==> src/rtl/fetch_mem_pkg.sv <==
//----------------------------------------------------------------------
// fetch_mem_pkg : shared widths, state encoding and types for the
//                 fetch-side instruction memory responder. Rev 1.0
//----------------------------------------------------------------------
`default_nettype none

package fetch_mem_pkg;

  localparam int WORD_LEN       = 32;
  localparam int MEM_CELL_SIZE  = 8;
  localparam int CELLS_PER_WORD = WORD_LEN / MEM_CELL_SIZE;

  typedef enum logic [1:0] {
    IDLE  = 2'd0,
    FETCH = 2'd1,
    RESP  = 2'd2
  } imem_state_t;

  typedef logic [MEM_CELL_SIZE-1:0] cell_t;
  typedef logic [WORD_LEN-1:0]      word_t;

endpackage

`default_nettype wire

==> src/rtl/byte_ram.sv <==
//----------------------------------------------------------------------
// byte_ram : DEPTH x WIDTH cell array, synchronous write, asynchronous
//            read, contents survive reset. Rev 1.0
//----------------------------------------------------------------------
`default_nettype none

module byte_ram #(
  parameter int DEPTH  = 256,
  parameter int WIDTH  = 8,
  parameter int ADDR_W = 8
) (
  input  logic              clk,
  input  logic              we,
  input  logic [ADDR_W-1:0] waddr,
  input  logic [WIDTH-1:0]  wdata,
  input  logic [ADDR_W-1:0] raddr,
  output logic [WIDTH-1:0]  rdata
);

  logic [WIDTH-1:0] mem [DEPTH];

  always_ff @(posedge clk) begin
    if (we) begin
      mem[waddr] <= wdata;
    end
  end

  assign rdata = mem[raddr];

endmodule

`default_nettype wire

==> src/rtl/instr_mem_responder.sv <==
//----------------------------------------------------------------------
// instr_mem_responder : serves word fetches by assembling cells one per
//                       cycle, with a byte-wide program load port. Rev 1.0
//----------------------------------------------------------------------
`default_nettype none

module instr_mem_responder #(
  parameter int WORD_LEN      = 32,
  parameter int MEM_CELL_SIZE = 8,
  parameter int DEPTH         = 256
) (
  input  logic                     clk,
  input  logic                     rst,
  input  logic                     getInstruction,
  input  logic [MEM_CELL_SIZE-1:0] address,
  output logic                     busy,
  output logic                     instr_valid,
  output logic [WORD_LEN-1:0]      instruction,
  output logic                     addr_err,
  input  logic                     load_en,
  input  logic [MEM_CELL_SIZE-1:0] load_addr,
  input  logic [MEM_CELL_SIZE-1:0] load_data
);

  import fetch_mem_pkg::*;

  localparam int LANES = WORD_LEN / MEM_CELL_SIZE;
  localparam int CNT_W = (LANES > 1) ? $clog2(LANES) : 1;
  localparam logic [MEM_CELL_SIZE:0] DEPTH_W   = (MEM_CELL_SIZE+1)'(DEPTH);
  localparam logic [CNT_W-1:0]       LAST_LANE = CNT_W'(LANES - 1);

  imem_state_t               state_q, state_d;
  logic [CNT_W-1:0]          cnt_q, cnt_d;
  logic [MEM_CELL_SIZE-1:0]  base_q, base_d;
  logic [WORD_LEN-1:0]       shadow_q, shadow_d;
  logic [WORD_LEN-1:0]       instr_d;
  logic                      valid_d, err_d, busy_d;
  logic                      ram_we;
  logic                      req_ok, req_bad;
  logic [MEM_CELL_SIZE:0]    rd_sum;
  logic [MEM_CELL_SIZE-1:0]  rd_addr, rd_data;

  byte_ram #(
    .DEPTH  (DEPTH),
    .WIDTH  (MEM_CELL_SIZE),
    .ADDR_W (MEM_CELL_SIZE)
  ) u_ram (
    .clk   (clk),
    .we    (ram_we),
    .waddr (load_addr),
    .wdata (load_data),
    .raddr (rd_addr),
    .rdata (rd_data)
  );

  // Widened sum so the wrap past the top cell is an explicit modulo.
  always_comb begin
    rd_sum  = {1'b0, base_q} + {{(MEM_CELL_SIZE+1-CNT_W){1'b0}}, cnt_q};
    rd_addr = MEM_CELL_SIZE'(rd_sum % DEPTH_W);
  end

  always_comb begin
    req_ok  = getInstruction && (address[CNT_W-1:0] == '0);
    req_bad = getInstruction && (address[CNT_W-1:0] != '0);
  end

  always_ff @(posedge clk or negedge rst) begin
    if (!rst) begin
      state_q     <= IDLE;
      cnt_q       <= '0;
      base_q      <= '0;
      shadow_q    <= '0;
      instruction <= '0;
      instr_valid <= 1'b0;
      addr_err    <= 1'b0;
      busy        <= 1'b0;
    end else begin
      state_q     <= state_d;
      cnt_q       <= cnt_d;
      base_q      <= base_d;
      shadow_q    <= shadow_d;
      instruction <= instr_d;
      instr_valid <= valid_d;
      addr_err    <= err_d;
      busy        <= busy_d;
    end
  end

  always_comb begin
    state_d  = state_q;
    cnt_d    = cnt_q;
    base_d   = base_q;
    shadow_d = shadow_q;
    instr_d  = instruction;
    valid_d  = 1'b0;
    err_d    = 1'b0;
    ram_we   = 1'b0;

    case (state_q)
      IDLE: begin
        // A load owns the cycle; the requester keeps its request up.
        if (load_en) begin
          ram_we = 1'b1;
        end else if (req_bad) begin
          err_d = 1'b1;
        end else if (req_ok) begin
          base_d  = address;
          cnt_d   = '0;
          state_d = FETCH;
        end
      end

      FETCH: begin
        for (int k = 0; k < LANES; k++) begin
          if (cnt_q == CNT_W'(k)) begin
            shadow_d[k*MEM_CELL_SIZE +: MEM_CELL_SIZE] = rd_data;
          end
        end
        cnt_d = cnt_q + 1'b1;
        if (cnt_q == LAST_LANE) begin
          instr_d = shadow_d;
          valid_d = 1'b1;
          state_d = RESP;
        end
      end

      RESP: begin
        if (req_bad) begin
          err_d   = 1'b1;
          state_d = IDLE;
        end else if (req_ok && !load_en) begin
          base_d  = address;
          cnt_d   = '0;
          state_d = FETCH;
        end else begin
          state_d = IDLE;
        end
      end

      default: begin
        state_d = IDLE;
      end
    endcase

    busy_d = (state_d != IDLE);
  end

endmodule

`default_nettype wire

==> config.mk <==
export PLATFORM = asap7
export DESIGN_NAME = instr_mem_responder
export DESIGN_NICKNAME = d
export VERILOG_FILES = /design/src/rtl/fetch_mem_pkg.sv /design/src/rtl/byte_ram.sv /design/src/rtl/instr_mem_responder.sv
export SDC_FILE = /design/constraint.sdc
export NUM_CORES = 2
export LEC_CHECK = 0
export ABC_AREA = 1
export BUFFER_PORTS_ARGS = -buffer_cell BUFx2_ASAP7_75t_R
export CORE_MARGIN = 1
export CORE_UTILIZATION = 35
export CORNER = BC
export CTS_CLUSTER_SIZE = 24
export DETAILED_ROUTE_END_ITERATION = 10
export GPL_TIMING_DRIVEN = 0
export PLACE_DENSITY = 0.61
export SLEW_MARGIN = 10
export SYNTH_ARGS = -nofsm -noshare
export SYNTH_HDL_FRONTEND = slang
export SYNTH_HIERARCHICAL = 1
export SYNTH_MINIMUM_KEEP_SIZE = 0
export SYNTH_SLANG_ARGS = --single-unit
==> constraint.sdc <==
# times in ps, capacitances in fF
create_clock -name clk -period 620 [get_ports clk]
set_clock_uncertainty 5 [all_clocks]
set_input_delay 0 -clock clk [delete_from_list [all_inputs] [get_ports clk]]
set_output_delay 0 -clock clk [all_outputs]
set_load 2 [all_outputs]
==> asap7_excerpts/config.mk <==
# From asap7/config.mk (excerpt)
# A value set with ?= is a default, which the design's own settings replace.
export DONT_USE_CELLS          = *x1p*_ASAP7* *xp*_ASAP7*
export DONT_USE_CELLS          += SDF* ICG*
export MIN_ROUTING_LAYER       ?= M2
export MIN_CLK_ROUTING_LAYER   ?= M4
export MAX_ROUTING_LAYER       ?= M7
==> asap7_excerpts/tech.lef <==
# From asap7/lef/asap7_tech_1x_201209.lef (excerpt)
LAYER M1
  TYPE ROUTING ;
  DIRECTION VERTICAL ;
  PITCH 0.036 ;
  WIDTH 0.018 ;
END M1
LAYER M2
  TYPE ROUTING ;
  DIRECTION HORIZONTAL ;
  WIDTH 0.018 ;
  PITCH 0.045 0.036 ;
END M2
LAYER M3
  TYPE ROUTING ;
  DIRECTION VERTICAL ;
  PITCH 0.036 ;
  WIDTH 0.018 ;
END M3
LAYER M4
  TYPE ROUTING ;
  DIRECTION HORIZONTAL ;
  PITCH 0.048 ;
  WIDTH 0.024 ;
END M4
LAYER M5
  TYPE ROUTING ;
  DIRECTION VERTICAL ;
  PITCH 0.048 ;
  WIDTH 0.024 ;
END M5
LAYER M6
  TYPE ROUTING ;
  DIRECTION HORIZONTAL ;
  PITCH 0.064 ;
  WIDTH 0.032 ;
END M6
LAYER M7
  TYPE ROUTING ;
  DIRECTION VERTICAL ;
  PITCH 0.064 ;
  WIDTH 0.032 ;
  TYPE ROUTING ;
  DIRECTION VERTICAL ;
END M7
# From asap7/lef/asap7sc7p5t_28_R_1x_220121a.lef (excerpt)
SITE asap7sc7p5t
  CLASS CORE ;
  SIZE 0.054 BY 0.270 ;
END asap7sc7p5t
==> asap7_excerpts/setRC.tcl <==
# From asap7/setRC.tcl (excerpt)
# kohm/um and fF/um, for estimates until the routed wires are extracted.
set_layer_rc -layer M2 -resistance 4.62311E-02 -capacitance 1.84542E-01
set_layer_rc -layer M3 -resistance 3.63251E-02 -capacitance 1.53955E-01
set_layer_rc -layer M4 -resistance 2.03083E-02 -capacitance 1.89434E-01
set_layer_rc -layer M5 -resistance 1.93005E-02 -capacitance 1.71593E-01
set_layer_rc -layer M6 -resistance 1.18619E-02 -capacitance 1.76146E-01
set_layer_rc -layer M7 -resistance 1.25311E-02 -capacitance 1.47030E-01
set_wire_rc -signal -resistance 3.23151E-02 -capacitance 1.73323E-01
set_wire_rc -clock -resistance 5.13971E-02 -capacitance 1.44549E-01
==> asap7_excerpts/cells.lib <==
/* An excerpt, not the whole library; the values are those that the flow read. Cells: for some kinds
   of gate, the type with the most total area after synthesis. Some cells of the worst setup path
   after layout are included. Delay tables are given for some arcs of that path. Of an arc's
   conditions, only those that set its delay on the path are kept. The other tables are samples, cut
   to their first index points. Units and nominal conditions, the same in each file, are given once.
   Other cells, attributes and tables are omitted. */
/* asap7/lib/NLDM/asap7sc7p5t_AO_RVT_FF_nldm_211120.lib.gz */
library (asap7sc7p5t_AO_RVT_FF_nldm_211120) {
  delay_model : table_lookup;
  capacitive_load_unit (1,ff);
  leakage_power_unit : "1pW";
  time_unit : "1ps";
  voltage_unit : "1V";
  input_threshold_pct_fall : 50;
  input_threshold_pct_rise : 50;
  nom_temperature : 0;
  nom_voltage : 0.77;
  output_threshold_pct_fall : 50;
  output_threshold_pct_rise : 50;
  slew_lower_threshold_pct_fall : 10;
  slew_lower_threshold_pct_rise : 10;
  slew_upper_threshold_pct_fall : 90;
  slew_upper_threshold_pct_rise : 90;
  operating_conditions (PVT_0P77V_0C) {
    process : 1;
    temperature : 0;
    voltage : 0.77;
  }
  cell (AO21x1_ASAP7_75t_R) {
    area : 0.08748;
    leakage_power () {
      value : 82.0151;
    }
    pin (Y) {
      direction : output;
      function : "(A1 * A2) + (B)";
    }
    pin (A1) {
      direction : input;
      capacitance : 0.620008;
      rise_capacitance : 0.620008;
      fall_capacitance : 0.611597;
    }
    pin (A2) {
      direction : input;
      capacitance : 0.634173;
      rise_capacitance : 0.634173;
      fall_capacitance : 0.634001;
    }
    pin (B) {
      direction : input;
      capacitance : 0.634463;
      rise_capacitance : 0.626818;
      fall_capacitance : 0.634463;
    }
  }
}
/* asap7/lib/NLDM/asap7sc7p5t_OA_RVT_FF_nldm_211120.lib.gz */
library (asap7sc7p5t_OA_RVT_FF_nldm_211120) {
  lu_table_template (delay_template_7x7_x1) {
    variable_1 : input_net_transition;
    variable_2 : total_output_net_capacitance;
  }
  cell (OA21x2_ASAP7_75t_R) {
    area : 0.10206;
    leakage_power () {
      value : 118.393;
    }
    pin (Y) {
      direction : output;
      function : "(A1 * B) + (A2 * B)";
    }
    pin (A1) {
      direction : input;
      capacitance : 0.618357;
      rise_capacitance : 0.61012;
      fall_capacitance : 0.618357;
    }
    pin (A2) {
      direction : input;
      capacitance : 0.64849;
      rise_capacitance : 0.64849;
      fall_capacitance : 0.648421;
    }
    pin (B) {
      direction : input;
      capacitance : 0.636321;
      rise_capacitance : 0.636321;
      fall_capacitance : 0.629252;
    }
  }
  cell (OAI21x1_ASAP7_75t_R) {
    area : 0.11664;
    pin (Y) {
      direction : output;
      function : "(!A1 * !A2) + (!B)";
      timing () {
        related_pin : "A2";
        timing_sense : negative_unate;
        timing_type : combinational;
        cell_fall (delay_template_7x7_x1) {
          index_1 ("5, 10, 20, 40, 80, 160, 320");
          index_2 ("0.72, 1.44, 2.88, 5.76, 11.52, 23.04, 46.08");
          values ( \
            "6.1407, 7.62529, 10.5357, 16.291, 27.7669, 50.6991, 96.5487", \
            "7.03989, 8.62288, 11.5487, 17.3292, 28.7951, 51.7664, 97.5718", \
            "8.36556, 10.1542, 13.3661, 19.3591, 30.8321, 53.7934, 99.5353", \
            "10.1684, 12.3779, 16.1787, 22.8269, 34.9538, 57.8568, 103.512", \
            "12.2802, 15.118, 19.957, 28.0669, 41.8763, 65.9036, 111.606", \
            "14.4928, 18.3007, 24.6923, 35.2034, 52.0272, 79.6169, 127.832", \
            "16.2646, 21.3055, 29.7408, 43.5864, 65.4117, 99.0525, 155.253" \
          );
        }
      }
    }
    pin (A1) {
      direction : input;
      capacitance : 1.23921;
      rise_capacitance : 1.23921;
      fall_capacitance : 1.22492;
    }
    pin (A2) {
      direction : input;
      capacitance : 1.07892;
      rise_capacitance : 1.07761;
      fall_capacitance : 1.07892;
    }
    pin (B) {
      direction : input;
      capacitance : 1.37889;
      rise_capacitance : 1.37827;
      fall_capacitance : 1.37889;
    }
  }
}
/* asap7/lib/NLDM/asap7sc7p5t_SIMPLE_RVT_FF_nldm_211120.lib.gz */
library (asap7sc7p5t_SIMPLE_RVT_FF_nldm_250407) {
  lu_table_template (delay_template_7x7) {
    variable_1 : input_net_transition;
    variable_2 : total_output_net_capacitance;
  }
  power_lut_template (power_template_7x7) {
    variable_1 : input_transition_time;
    variable_2 : total_output_net_capacitance;
  }
  cell (NOR2x1_ASAP7_75t_R) {
    area : 0.08748;
    cell_leakage_power : 45.8729;
    leakage_power () {
      value : 45.8729;
    }
    pin (Y) {
      direction : output;
      function : "(!A * !B)";
      timing () {
        related_pin : "B";
        timing_sense : negative_unate;
        timing_type : combinational;
        cell_rise (delay_template_7x7) {
          index_1 ("5, 10, 20, 40, 80, 160, 320");
          index_2 ("0.72, 1.44, 2.88, 5.76, 11.52, 23.04, 46.08");
          values ( \
            "5.97304, 7.93538, 11.7201, 19.1487, 33.8854, 63.3077, 122.093", \
            "7.35075, 9.4301, 13.2457, 20.7021, 35.4657, 64.9064, 123.721", \
            "9.11875, 11.9025, 16.3684, 23.8618, 38.6546, 68.128, 126.977", \
            "11.4874, 15.1058, 20.9371, 30.0901, 45.1159, 74.5354, 133.43", \
            "14.5919, 19.3293, 27.0275, 39.0425, 57.5385, 87.6138, 146.398", \
            "18.7822, 24.9336, 34.8863, 50.7146, 75.1764, 112.421, 172.605", \
            "24.3169, 32.3296, 45.2711, 65.9873, 98.0907, 147.468, 222.148" \
          );
        }
      }
      internal_power () {
        related_pin : "B";
        rise_power (power_template_7x7) {
          index_1 ("5, 10, 20");
          index_2 ("0.72, 1.44, 2.88");
          values ( \
            "0.582777, 0.596245, 0.607077", \
            "0.567803, 0.578972, 0.593691", \
            "0.565157, 0.570824, 0.580211" \
          );
        }
      }
    }
    pin (A) {
      direction : input;
      capacitance : 1.08944;
      rise_capacitance : 1.05275;
      fall_capacitance : 1.08944;
    }
    pin (B) {
      direction : input;
      capacitance : 1.10419;
      rise_capacitance : 1.10419;
      fall_capacitance : 1.10223;
    }
  }
  cell (XOR2x2_ASAP7_75t_R) {
    area : 0.16038;
    pin (Y) {
      direction : output;
      function : "(A * !B) + (!A * B)";
      timing () {
        related_pin : "A";
        timing_sense : positive_unate;
        timing_type : combinational;
        when : "!B";
        cell_fall (delay_template_7x7) {
          index_1 ("5, 10, 20, 40, 80, 160, 320");
          index_2 ("1.44, 2.88, 5.76, 11.52, 23.04, 46.08, 92.16");
          values ( \
            "18.7489, 21.3266, 25.5636, 32.9249, 46.6309, 73.4954, 126.992", \
            "20.2846, 22.86, 27.0952, 34.4645, 48.1726, 75.0396, 128.57", \
            "23.4707, 26.0325, 30.2648, 37.6291, 51.3328, 78.2185, 131.709", \
            "28.8609, 31.5017, 35.8033, 43.1942, 56.9436, 83.8125, 137.337", \
            "36.4853, 39.239, 43.6695, 51.2201, 65.0607, 91.9903, 145.508", \
            "47.3014, 50.3441, 55.0196, 62.7482, 76.6215, 103.519, 157.153", \
            "63.3813, 66.7317, 71.8856, 79.9796, 93.9777, 120.892, 174.429" \
          );
        }
      }
    }
    pin (A) {
      direction : input;
      capacitance : 0.995826;
      rise_capacitance : 0.918719;
      fall_capacitance : 0.995826;
    }
    pin (B) {
      direction : input;
      capacitance : 1.08174;
      rise_capacitance : 1.08174;
      fall_capacitance : 1.0752;
    }
  }
}
/* asap7/lib/NLDM/asap7sc7p5t_SEQ_RVT_FF_nldm_220123.lib */
library (asap7sc7p5t_SEQ_RVT_FF_nldm_220123) {
  power_lut_template (passive_power_template_7x1) {
    variable_1 : input_transition_time;
  }
  cell (DFFHQNx1_ASAP7_75t_R) {
    area : 0.2916;
    leakage_power () {
      value : 150.698;
    }
    pin (QN) {
      direction : output;
      function : "IQN";
    }
    pin (CLK) {
      direction : input;
      capacitance : 0.52201;
      rise_capacitance : 0.517449;
      fall_capacitance : 0.52201;
      internal_power () {
        when : "(!D * !QN)";
        fall_power (passive_power_template_7x1) {
          index_1 ("5, 10, 20");
          values ( \
            "0.729938, 0.724046, 0.718802" \
          );
        }
      }
    }
    pin (D) {
      direction : input;
      capacitance : 0.62135;
      rise_capacitance : 0.62135;
      fall_capacitance : 0.619256;
    }
    ff (IQN,IQNN) {
      clocked_on : "CLK";
      next_state : "!D";
    }
  }
}
### Use of the excerpt's cells after synthesis

Cells by type:

| library cell | number | area of all instances (um2) |
|---|---|---|
| DFFHQNx1 | 2048 | 597.197 |
| NOR2x1 | 2009 | 175.747 |
| OA21x2 | 1438 | 146.762 |
| AO21x1 | 1542 | 134.894 |
| OAI21x1 | 1038 | 121.072 |
| XOR2x2 | 6 | 0.962 |
| other types (25) | 4267 | 372.184 |
| all cells | 12348 | 1548.819 |

### Cell delays on the worst setup path of the routed design

Extracted parasitics: loads include the wires, and delays are computed at the effective capacitance, not at the whole load.

| start of the path | value |
|---|---|
| path type | register -> register |
| clock arrival at the launching flip-flop | 102.6 ps |

Arcs:

| library cell | arc | edge in and out | input wire delay (ps) | input slew (ps) | fanout | load capacitance (fF) | cell delay (ps) |
|---|---|---|---|---|---|---|---|
| DFFASRHQNx1 | CLK -> QN | rise -> rise | 0.0 | 13.6 | 5 | 7.79 | 64.0 |
| INVx1 | A -> Y | rise -> fall | 0.8 | 57.3 | 2 | 4.49 | 26.4 |
| FAx1 | A -> CON | fall -> rise | 0.3 | 36.1 | 3 | 3.85 | 38.0 |
| NOR3x1 | C -> Y | rise -> fall | 0.3 | 60.4 | 4 | 4.46 | 34.0 |
| XOR2x2 | A -> Y | fall -> fall | 0.3 | 40.5 | 1 | 0.72 | 27.6 |
| BUFx2 | A -> Y | fall -> fall | 0.1 | 7.5 | 10 | 31.45 | 36.7 |
| INVx1 | A -> Y | fall -> rise | 16.1 | 104.0 | 2 | 1.24 | 21.4 |
| BUFx2 | A -> Y | rise -> rise | 0.0 | 26.3 | 10 | 23.42 | 44.2 |
| BUFx4 | A -> Y | rise -> rise | 12.0 | 85.6 | 10 | 31.52 | 48.9 |
| OAI21x1 | B -> Y | rise -> fall | 18.9 | 81.7 | 1 | 3.00 | 24.8 |
| OAI21x1 | A2 -> Y | fall -> rise | 1.5 | 32.8 | 1 | 3.32 | 20.1 |
| OAI21x1 | A2 -> Y | rise -> fall | 1.3 | 32.0 | 1 | 1.23 | 10.9 |
| NOR2x1 | B -> Y | fall -> rise | 0.1 | 19.7 | 1 | 7.44 | 26.1 |
| NOR2x1 | A -> Y | rise -> fall | 5.0 | 52.3 | 1 | 2.34 | 21.7 |
| NOR2x1 | B -> Y | fall -> rise | 0.5 | 25.3 | 4 | 11.01 | 35.6 |
| NOR2x1 | A -> Y | rise -> fall | 6.3 | 75.7 | 1 | 0.73 | 17.7 |
| AO21x1 | B -> Y | fall -> fall | 0.1 | 19.6 | 2 | 2.83 | 23.8 |
| AOI21x1 | A2 -> Y | fall -> rise | 0.4 | 17.9 | 1 | 0.69 | 10.1 |

| at the end point | value |
|---|---|
| arrival | 698.4 ps |
| required time | 701.8 ps |
| path slack | 3.5 ps |

==> impl_metrics.yaml <==
clocking:
  cts_buffer_depth: 4
  cts.reportedPaths.clkPinSlew_ps: 18
  hold_buffers: 221
  cts_tree: "built"
  cts_htree_levels: 3
  cts-root-buf: "BUFx16f_ASAP7_75t_R"
  clock_latency_ps: 109
  cts.sinks: 2118
  cts_post_setup_buffers_inserted: 0
  cts_inserted_buffers: 116
  cts_repair_resize_count: 0
yosys:
  syn-instance-count: 12300
  synth.top_cell.area_share: 0.386
  avgSynthCellArea_um2: 0.125
  synth_most_common_cell: "DFFHQNx1_ASAP7_75t_R"
  synthAdderAreaFrac: 0.000132
  yosys_warnings: 33
  yosys-top-cells-area: "DFFHQNx1_ASAP7_75t_R (39%), NOR2x1_ASAP7_75t_R (11%), OA21x2_ASAP7_75t_R (9.5%)"
  mapped_area_um2: 1550
  synth-xor-area-share: 0.000621
  synth_comb_area_leader: "compound AO/OA/AOI/OAI gates"
  async_reset_ff_frac: 0.0331
  synthDominantAreaCellType: "DFFHQNx1_ASAP7_75t_R"
  ys_ff_latch: 2118
  ys_dominant_reg_cell: "DFFHQNx1_ASAP7_75t_R"
  yosysUniqueCellTypes: 31
  seq_area_frac_synth: 0.403
  synth-compound-area-share: 0.302
  synth_top_cells_by_count: "DFFHQNx1_ASAP7_75t_R (2,048), NOR2x1_ASAP7_75t_R (2,009), AO21x1_ASAP7_75t_R (1,542)"
  synth_simple_gate_area_share: 0.211
detailed_routing:
  wl_um: 80300
  drc: 0
  m4_wirelength_um: 18000
  first_iter_violations: 3034
  route.vias.total: 136000
  detail_route.wl_per_cell_um: 5.88
  drt_first_pass_iters: 8
  dr_wl_m3_um: 32800
  route.layer.m2.wl_um: 22400
  final_antenna_net_count: 0
  routed_via_density: 9.98
floorplanning:
  die_height_um: 68.5
  die_width_um: 68.5
  initial_core_util: 0.351
  core_area_um2: 4420
  top_level_ports: 63
  placementRows: 246
  fp.dieArea_um2: 4700
layout:
  final_layout_size_suffix_gt1_frac: 0.235
  design.final.nets: 12800
  antenna_cell_count: 0
  area_growth_syn_to_layout_pct: 6.99
  post_layout_nonfiller_instances: 13600
timing:
  final-setup-viol-count: 0
  worst-slew-pin-transition_ps: 228
  setup_repair_after_global_routing_missed_its_margin: "false"
  layout_min_cycle_time_ps: 617
  finalSetupTns_ps: 0
  timing.slew.headroom: 0.288
  final_max_slew_viol_count: 0
  achievable-frequency_mhz: 1620
  final_hold_viol_count: 0
  post_route_fraction_of_the_period_consumed_by_the_critical_path: 0.994
worst_setup_path:
  worstPathArrival_ps: 698
  path_common_cell: "NOR2x1_ASAP7_75t_R"
  critical_path.max_stage_delay_ps: 64
  cp_num_cells: 17
  critical_path_source_type: "flop"
  worst_case_reg_to_reg_path_depth: 17
  worst_path_max_delay_cell: "DFFASRHQNx1_ASAP7_75t_R"
  criticalPathCategory: "reg2reg"
  critPathBufInv: 5
  path_cells: "INVx1 > FAx1 > NOR3x1 > XOR2x2 > BUFx2 > INVx1 > BUFx2 > BUFx4 > OAI21x1 > OAI21x1 > OAI21x1 > NOR2x1 > NOR2x1 > NOR2x1 > NOR2x1 > AO21x1 > AOI21x1"
  cp.required_ps: 702
  critical_path_peak_fanout: 10
  crit_family: "buffers and inverters"
  rrSetupSlack_ps: 3
  cp_capture_type: "flop"
min_path:
  hold_path_depth: 9
  holdCritPathClass: "in2reg"
placement:
  dp.final_hpwl_um: 54500
  placed_cells_incl_taps: 13200
  gp_routability_congestion: 0.760
  placement.io_buffers: 59
pwr:
  clock_power_share: 0.170
  cell_internal_pwr_w: 0.0138
  swShare: 0.526
  worst_case_vdd_ir_drop_uv: 17200
  p_leak_nw: 1060
  p_per_area_nw_per_um2: 17600
  pwr-share-comb: 0.624
  switching_power_w: 0.0153
  power.sequential.fraction: 0.206
global_routing:
  grt_start_max_net_pins: 71
  global_route.overflow_total: 0
  first_global_vias: 97700
  global_route.usage.total: 0.195
  grt_pass1_wl_um: 97500
outcome:
  run_status: "complete, no violations"
job:
  cap_violations: 0
==> registers in the layout, indices dropped and copies added (netlist names) <==
signal / cells
shadow_q: 24
addr_err: 1
instruction: 32
busy: 1
u_ram/mem: 2048
state_q: 1
instr_valid: 1
cnt_q: 2
base_q: 8
==> cell families after synthesis <==
logic type | count (synthesis)
AO/OA/AOI/OAI | 4507
AND/OR/NAND/NOR | 3685
flip-flops | 2118
buffers and inverters | 2030
XOR/XNOR | 6
adder cells (fa/ha/maj) | 1
other | 1
==> through the flow <==
stage          hold slack, ps   util  instance area [µm²]  total power [W]  setup slack, ps
2_1_floorplan           -21.9      -                 1550           0.0168              208
3_3_place_gp             11.7  0.357                 1580           0.0229             51.8
3_5_place_dp             11.5  0.357                 1580           0.0229             51.8
4_1_cts                 0.834  0.375                 1660           0.0277             45.5
5_1_grt                  16.1  0.375                 1660           0.0284             22.3
6_report                 21.8  0.375                 1660           0.0291             3.46
==> layout by cell type (no fill, tap or decap), types with 112 or more instances in the layout <==
cell / count
AO21x1_ASAP7_75t_R: 1542
OAI21x1_ASAP7_75t_R: 1038
OA21x2_ASAP7_75t_R: 1438
NAND2x1_ASAP7_75t_R: 1533
BUFx24_ASAP7_75t_R: 112
INVx1_ASAP7_75t_R: 1022
BUFx2_ASAP7_75t_R: 868
AOI211x1_ASAP7_75t_R: 147
BUFx3_ASAP7_75t_R: 304
DFFHQNx1_ASAP7_75t_R: 2048
NOR2x1_ASAP7_75t_R: 2009
AOI21x1_ASAP7_75t_R: 339
==> tightest hold or removal path: stages <==
cell	delay, ps
BUFx2_ASAP7_75t_R	10
BUFx2_ASAP7_75t_R	12
BUFx2_ASAP7_75t_R	12
BUFx2_ASAP7_75t_R	13
BUFx2_ASAP7_75t_R	14
BUFx2_ASAP7_75t_R	18
BUFx2_ASAP7_75t_R	17
BUFx2_ASAP7_75t_R	24
OA21x2_ASAP7_75t_R	20
==> final timing paths <==
| path | startpoint | end |
|---|---|---|
| setup / recovery | cnt_q[1]$_DFFE_PN0P_ | instruction[5]$_DFFE_PN0P_ |
| hold / removal | load_data[1] | u_ram/mem[116][1]$_DFFE_PP_ |
| setup reg to reg | cnt_q[1]$_DFFE_PN0P_ | instruction[5]$_DFFE_PN0P_ |
| hold reg to reg | instruction[30]$_DFFE_PN0P_ | instruction[30]$_DFFE_PN0P_ |
| max in group asynchronous | rst | base_q[6]$_DFFE_PN0P_ |
| min in group asynchronous | rst | instruction[22]$_DFFE_PN0P_ |
==> final cells by class <==
class / count / area (µm²)
Tap cell: 740 / 21.6
Clock inverter: 32 / 3.09
Fill cell: 21400 / 2760
Timing Repair Buffer: 280 / 20.4
Sequential cell: 2118 / 624
Clock buffer: 177 / 60.2
Buffer: 1001 / 83.8
Inverter: 1029 / 45.2
Tie cell: 70 / 3.06
Multi-Input combinational cell: 8199 / 796
==> power by group through the flow <==
stage | logic (W) | clock network (W) | registers (W)
floorplan | 0.0107 | 0 | 0.00614
global placement | 0.0167 | 0 | 0.00617
detailed placement | 0.0168 | 0 | 0.00617
CTS | 0.0168 | 0.00489 | 0.00599
global route | 0.0174 | 0.00503 | 0.00600
finish | 0.0182 | 0.00496 | 0.00599
==> per-layer routing <==
metal  global-route usage  share of wire  vias to the layer above
M1                      -              -                    40700
M2                  0.369           0.28                    74600
M3                  0.343           0.41                    16600
M4                  0.166           0.22                     3693
M5                 0.0906          0.080                      551
M6                0.00376         0.0083                       24
M7               0.000233        0.00059                        -
Note: power is estimated with default switching activity, not from simulation.
